**src/rtl/register_file_param.sv**
```systemverilog
// Parameterised register file with two combinational read ports, one write port,
// optional hardwired-zero r0, optional write-to-read bypass and a busy scoreboard.
module register_file_param #(
  parameter int unsigned WIDTH   = 32,
  parameter int unsigned ADDR_W  = 5,
  parameter bit          ZERO_R0 = 1'b1,
  parameter bit          BYPASS  = 1'b1
) (
  input  logic              CLK,
  input  logic              RESETN,
  input  logic [ADDR_W-1:0] A1,
  input  logic [ADDR_W-1:0] A2,
  input  logic [ADDR_W-1:0] A3,
  input  logic              WE3,
  input  logic [WIDTH-1:0]  WD3,
  input  logic [ADDR_W-1:0] AS,
  input  logic              SE,
  output logic [WIDTH-1:0]  RD1,
  output logic [WIDTH-1:0]  RD2,
  output logic              BUSY1,
  output logic              BUSY2,
  output logic [ADDR_W:0]   NBUSY
);

  localparam int unsigned NRegs = 2 ** ADDR_W;

  logic [WIDTH-1:0]  regs_q [NRegs];
  logic [NRegs-1:0]  busy_q, busy_d;
  logic [ADDR_W:0]   nbusy_q, nbusy_d;
  logic              wr_en;
  logic              set_en;
  logic              byp1, byp2;
  logic              zero1, zero2;

  // Writes and issues targeting a hardwired-zero r0 are dropped entirely.
  assign wr_en  = WE3 && !(ZERO_R0 && (A3 == '0));
  assign set_en = SE  && !(ZERO_R0 && (AS == '0));

  assign byp1  = BYPASS && wr_en && (A1 == A3);
  assign byp2  = BYPASS && wr_en && (A2 == A3);
  assign zero1 = ZERO_R0 && (A1 == '0);
  assign zero2 = ZERO_R0 && (A2 == '0);

  // Read data is forced to zero while reset is held, which also masks bypass.
  always_comb begin
    RD1 = '0;
    RD2 = '0;
    if (RESETN) begin
      if (byp1)        RD1 = WD3;
      else if (!zero1) RD1 = regs_q[A1];
      if (byp2)        RD2 = WD3;
      else if (!zero2) RD2 = regs_q[A2];
    end
  end

  // Set is applied after clear so a new issue beats a completing write.
  always_comb begin
    busy_d = busy_q;
    if (wr_en)  busy_d[A3] = 1'b0;
    if (set_en) busy_d[AS] = 1'b1;
    if (ZERO_R0) busy_d[0] = 1'b0;
  end

  always_comb begin
    nbusy_d = '0;
    for (int i = 0; i < NRegs; i++) begin
      nbusy_d = nbusy_d + (ADDR_W + 1)'(busy_d[i]);
    end
  end

  always_ff @(posedge CLK or negedge RESETN) begin
    if (!RESETN) begin
      for (int i = 0; i < NRegs; i++) begin
        regs_q[i] <= '0;
      end
      busy_q  <= '0;
      nbusy_q <= '0;
    end else begin
      if (wr_en) regs_q[A3] <= WD3;
      busy_q  <= busy_d;
      nbusy_q <= nbusy_d;
    end
  end

  assign BUSY1 = busy_q[A1];
  assign BUSY2 = busy_q[A2];
  assign NBUSY = nbusy_q;

endmodule

```
**config.mk**
```make
export PLATFORM = ihp-sg13g2
export DESIGN_NAME = register_file_param
export DESIGN_NICKNAME = d
export VERILOG_FILES = /design/src/rtl/register_file_param.sv
export SDC_FILE = /design/constraint.sdc
export NUM_CORES = 2
export LEC_CHECK = 0
export BUFFER_PORTS_ARGS = -buffer_cell sg13g2_buf_2
export CORE_MARGIN = 24
export CORE_UTILIZATION = 35
export DETAILED_ROUTE_END_ITERATION = 16
export PLACE_DENSITY = 0.6
export SLEW_MARGIN = 10
export SYNTH_ARGS = -nofsm -noshare
export SYNTH_HDL_FRONTEND = slang
export SYNTH_SLANG_ARGS = --single-unit
```
**constraint.sdc**
```tcl
create_clock -name CLK -period 2.65 [get_ports CLK]
set_clock_uncertainty 0.2 [all_clocks]
set_input_delay 0 -clock CLK [delete_from_list [all_inputs] [get_ports CLK]]
set_output_delay 0 -clock CLK [all_outputs]
set_load 0.005 [all_outputs]
```
==> impl_results.rst <==
.. list-table::
   :header-rows: 1

   * - Metric
     - Value
   * - Normalized max-slew margin
     - 0.714
   * - Initial Util
     - 0.352
   * - Crit. End Element
     - flip-flop
   * - Upper clock frequency limit
     - 374 MHz
   * - Top delay family on crit path
     - XOR/XNOR gates
   * - Warning count from the yosys run
     - 1
   * - Maximum number of pins on one net before global-route repair
     - 17
   * - Net count reported at finish
     - 4988
   * - Share of the cycle needed by the critical path after routing
     - 1.01
   * - Cell mode on critical path
     - sg13g2_xnor2_1
   * - Worst R2R Path Depth
     - 16
   * - H-tree level count
     - 5
   * - Final-report hold violation count
     - 0
   * - Maximum vdd ir drop
     - 17300 uV
   * - Critical setup path kind
     - primary input to flip-flop
   * - Avg WL per Cell
     - 53.2 um
   * - Max Fanout on Critical Path
     - 6
   * - Endpoints failing setup
     - 1
   * - Final Slew Violations
     - 0
   * - Global-route wire length before repair
     - 368 mm
   * - Net count after synthesis
     - 4100
   * - Die outline width
     - 592 um
   * - Synthesized instance count
     - 4044
   * - Clock edge transition at the registers on the reported setup and hold paths
     - 20 ps
   * - Number of top-level pins
     - 128
   * - Critical Path, Cell by Cell
     - buf_2 > nor2b_2 > dlygate4sd3_1 > nand3_1 > a22oi_1 > a21o_1 > o21ai_1 > xnor2_1 > xnor2_1 > xnor2_1 > xor2_1 > xnor2_1 > xnor2_1 > xor2_1 > buf_1 > o21ai_1 > nand2_1 > a21o_2 > xnor2_1
   * - LEAKAGE
     - 11900 nW
   * - CP startpoint kind
     - primary input
   * - Number of different library cells in the post-synthesis netlist
     - 33
   * - Clock latency at the later pin of the worst-skew pair
     - 420 ps
   * - Well tap count
     - 0
   * - HPWL after detailed placement
     - 194 mm
   * - Cell count along the critical path
     - 19
   * - Power, Total
     - 52.5 mW
   * - Total CTS buffers
     - 178
   * - Diodes inserted
     - 0
   * - Post-synthesis sequential area ratio
     - 0.486
   * - Post-layout minimum cycle time
     - 2680 ps
   * - Synthesis-stage register bit count
     - 1028
   * - 1st-iter DRT viols
     - 2026
   * - GRT Util Overall
     - 0.0933
   * - Master cell of the clock root buffer
     - sg13g2_buf_16
   * - Clock tree from TritonCTS
     - built
   * - Run status
     - complete, but fails checks
   * - Number of buffers added on ports
     - 126
   * - Via density per instance
     - 7.82
   * - Core area
     - 294000 um2
   * - Cell count of the worst hold path
     - 8
   * - Iteration count of the initial detailed-routing pass
     - 5
   * - Vias in the first global route
     - 40900
   * - Post-route antenna net violation count
     - 0
   * - Ratio of total power to cell area
     - 443 nW/um2
   * - Final-layout setup total negative slack
     - -26.2 ps
   * - Slowest library cell on the worst path
     - sg13g2_dlygate4sd3_1
   * - Layout filler cell count
     - 16800
   * - Die Outline Area
     - 350000 um2
   * - Final WS setup
     - -26.2 ps
   * - Max-fanout violation count
     - 1
   * - Reported max-cap violation count
     - 0
   * - Violated checks
     - fanout limit, setup timing
   * - Synthesized area divided by synthesized cell count
     - 25.6 um2
   * - Growth of design area from synthesis to finish
     - 14.4%
   * - Crit path DAT
     - 2770 ps
   * - Chip Height
     - 592 um
   * - Number of antenna violations at the first check in global routing
     - 2
   * - Setup repair after global routing missed its margin
     - yes
   * - Critical path data required time
     - 2740 ps
   * - Global route overflow
     - 0
   * - Transition time at the pin with the least slew margin
     - 716 ps
   * - Netlist Area Pre-Place
     - 104000 um2
   * - Buffer and inverter count on the worst path
     - 3
   * - Total number of clock tree sinks
     - 1028
   * - Drt drc
     - 0
   * - Min-Delay Path Class
     - primary input to flip-flop
   * - Deepest clock path buffer count
     - 4
   * - Core Rows
     - 143
   * - Fraction of layout cells with a size suffix above 1
     - 0.0961
   * - Post-Route WL
     - 262 mm
   * - Primary FF master, synth
     - sg13g2_dfrbpq_1
   * - CP peak stage delay
     - 420 ps
   * - Weighted congestion reported at the end of routability-driven placement
     - 0.493
   * - Via count
     - 38600
==> area by class of cell <==
cell class              instances  area (um2)  share of cell area
multi-input cells            2411       48700               0.411
tie cells                       1        7.26           0.0000612
clock buffers                 179        8120              0.0685
inverters                      77         425             0.00358
flip-flops and latches       1028       50400               0.425
repair buffers               1235       10900              0.0917
clock inverters                 1        10.9           0.0000919
==> cells in the mapped netlist, types with 4 or more instances <==
library cell,count,area share
sg13g2_nand2b_1,55,0.0048
sg13g2_nand3_1,26,0.0023
sg13g2_nor2b_1,83,0.0073
sg13g2_a21o_1,9,0.0011
sg13g2_nor3_1,24,0.0021
sg13g2_nor2_1,69,0.0048
sg13g2_xnor2_1,48,0.0067
sg13g2_a21oi_1,48,0.0042
sg13g2_a221oi_1,35,0.0049
sg13g2_dfrbpq_1,1028,0.49
sg13g2_inv_1,75,0.0039
sg13g2_a22oi_1,158,0.017
sg13g2_nor4_1,12,0.0013
sg13g2_mux2_1,1133,0.20
sg13g2_nand4_1,9,0.00095
sg13g2_and2_1,14,0.0012
sg13g2_o21ai_1,61,0.0053
sg13g2_buf_8,9,0.0020
sg13g2_or2_1,8,0.00070
sg13g2_xor2_1,13,0.0018
sg13g2_buf_2,16,0.0014
sg13g2_buf_1,487,0.034
sg13g2_or4_1,4,0.00056
sg13g2_mux4_1,544,0.20
sg13g2_buf_4,15,0.0021
sg13g2_nand2_1,47,0.0033
==> cells by family after synthesis <==
logic type / count (synthesis) / synth area share
multiplexers: 1677 / 0.399
flip-flops: 1028 / 0.486
buffers and inverters: 604 / 0.0438
AND/OR/NAND/NOR: 361 / 0.0304
AO/OA/AOI/OAI: 312 / 0.0322
XOR/XNOR: 61 / 0.00855
other: 1 / 0.0000701
==> per-stage QoR <==
step / cell area [um2] / setup WS, ps / instances / hold WS, ps / util
6_report: 119000 / -26.2 / 4932 / 66.5 / 0.403
5_1_grt: 119000 / -131 / 4932 / 0.252 / 0.403
4_1_cts: 118000 / 1.39 / 4878 / 0.168 / 0.401
3_5_place_dp: 108000 / -323 / 4586 / 21.8 / 0.368
3_3_place_gp: 108000 / -234 / 4586 / 25.2 / 0.368
2_1_floorplan: 104000 / 3.17 / 4044 / -103 / -
==> tightest hold or removal path, cell delays in order <==
cell,delay (ps)
sg13g2_buf_2,60
sg13g2_buf_1,80
sg13g2_nand4_1,60
sg13g2_or2_1,120
sg13g2_a22oi_1,100
sg13g2_buf_1,90
sg13g2_inv_1,40
sg13g2_buf_1,70
==> cells in the final DEF (no fill, tap or decap), types with 2 or more instances in the layout <==
cell	synthesis	final
sg13g2_and3_1	3	2
sg13g2_dfrbpq_2	0	7
sg13g2_nand2b_1	55	55
sg13g2_nor3_1	24	24
sg13g2_dlygate4sd2_1	0	3
sg13g2_a221oi_1	35	35
sg13g2_nand3_1	26	26
sg13g2_nor4_1	12	11
sg13g2_xor2_1	13	13
sg13g2_nand2_1	47	47
sg13g2_and2_1	14	9
sg13g2_inv_2	2	3
sg13g2_dlygate4sd3_1	0	110
sg13g2_a22oi_1	158	158
sg13g2_a21o_1	9	9
sg13g2_buf_2	16	223
sg13g2_buf_16	0	179
sg13g2_or2_1	8	8
sg13g2_a21oi_1	48	48
sg13g2_and2_2	1	6
sg13g2_nor2b_1	83	79
sg13g2_xnor2_1	48	48
sg13g2_mux2_1	1133	1133
sg13g2_nand4_1	9	9
sg13g2_buf_1	487	858
sg13g2_inv_1	75	74
sg13g2_nor2b_2	3	7
sg13g2_buf_4	15	21
sg13g2_or4_1	4	4
sg13g2_o21ai_1	61	61
sg13g2_mux4_1	544	544
sg13g2_nor2_2	3	4
sg13g2_dfrbpq_1	1028	1021
sg13g2_nor2_1	69	68
sg13g2_buf_8	9	20
==> flip-flops by register name (all words and copies together), names as in the netlist <==
register,count
busy_q,31
regs_q,992
NBUSY,5
==> layer usage <==
| layer | global-route usage | wire (um) | vias up |
|---|---|---|---|
| Metal4 | 0.00137 | 6100 | 14 |
| Metal3 | 0.163 | 126000 | 823 |
| Metal2 | 0.213 | 130000 | 19300 |
| Metal5 | 0.0000287 | 151 | - |
| Metal1 | - | - | 18500 |
==> power by group <==
part | internal [mW] | switching [mW]
combinational | 6.32 | 4.60
sequential | 25.2 | 1.54
clock | 9.84 | 4.99
total | 41.4 | 11.1
==> worst paths after layout <==
check	from	endpoint	slack, ps
setup / recovery	A3[4]	NBUSY[3]	-30
hold / removal	WE3	busy_q[31]	70
setup reg to reg	busy_q[12]	NBUSY[3]	40
hold reg to reg	regs_q[362]	regs_q[362]	130
max in group asynchronous	RESETN	regs_q[52]	1240
min in group asynchronous	RESETN	regs_q[859]	170
==> what timing repair did <==
item | in CTS | in global routing
gates resized for setup | 0 | 33
hold endpoints to repair | 1020 | 15
setup buffers | 0 | 56
endpoints found under the setup margin | 0 | 13
hold buffers | 112 | 9
(Power assumes the default switching activity.)
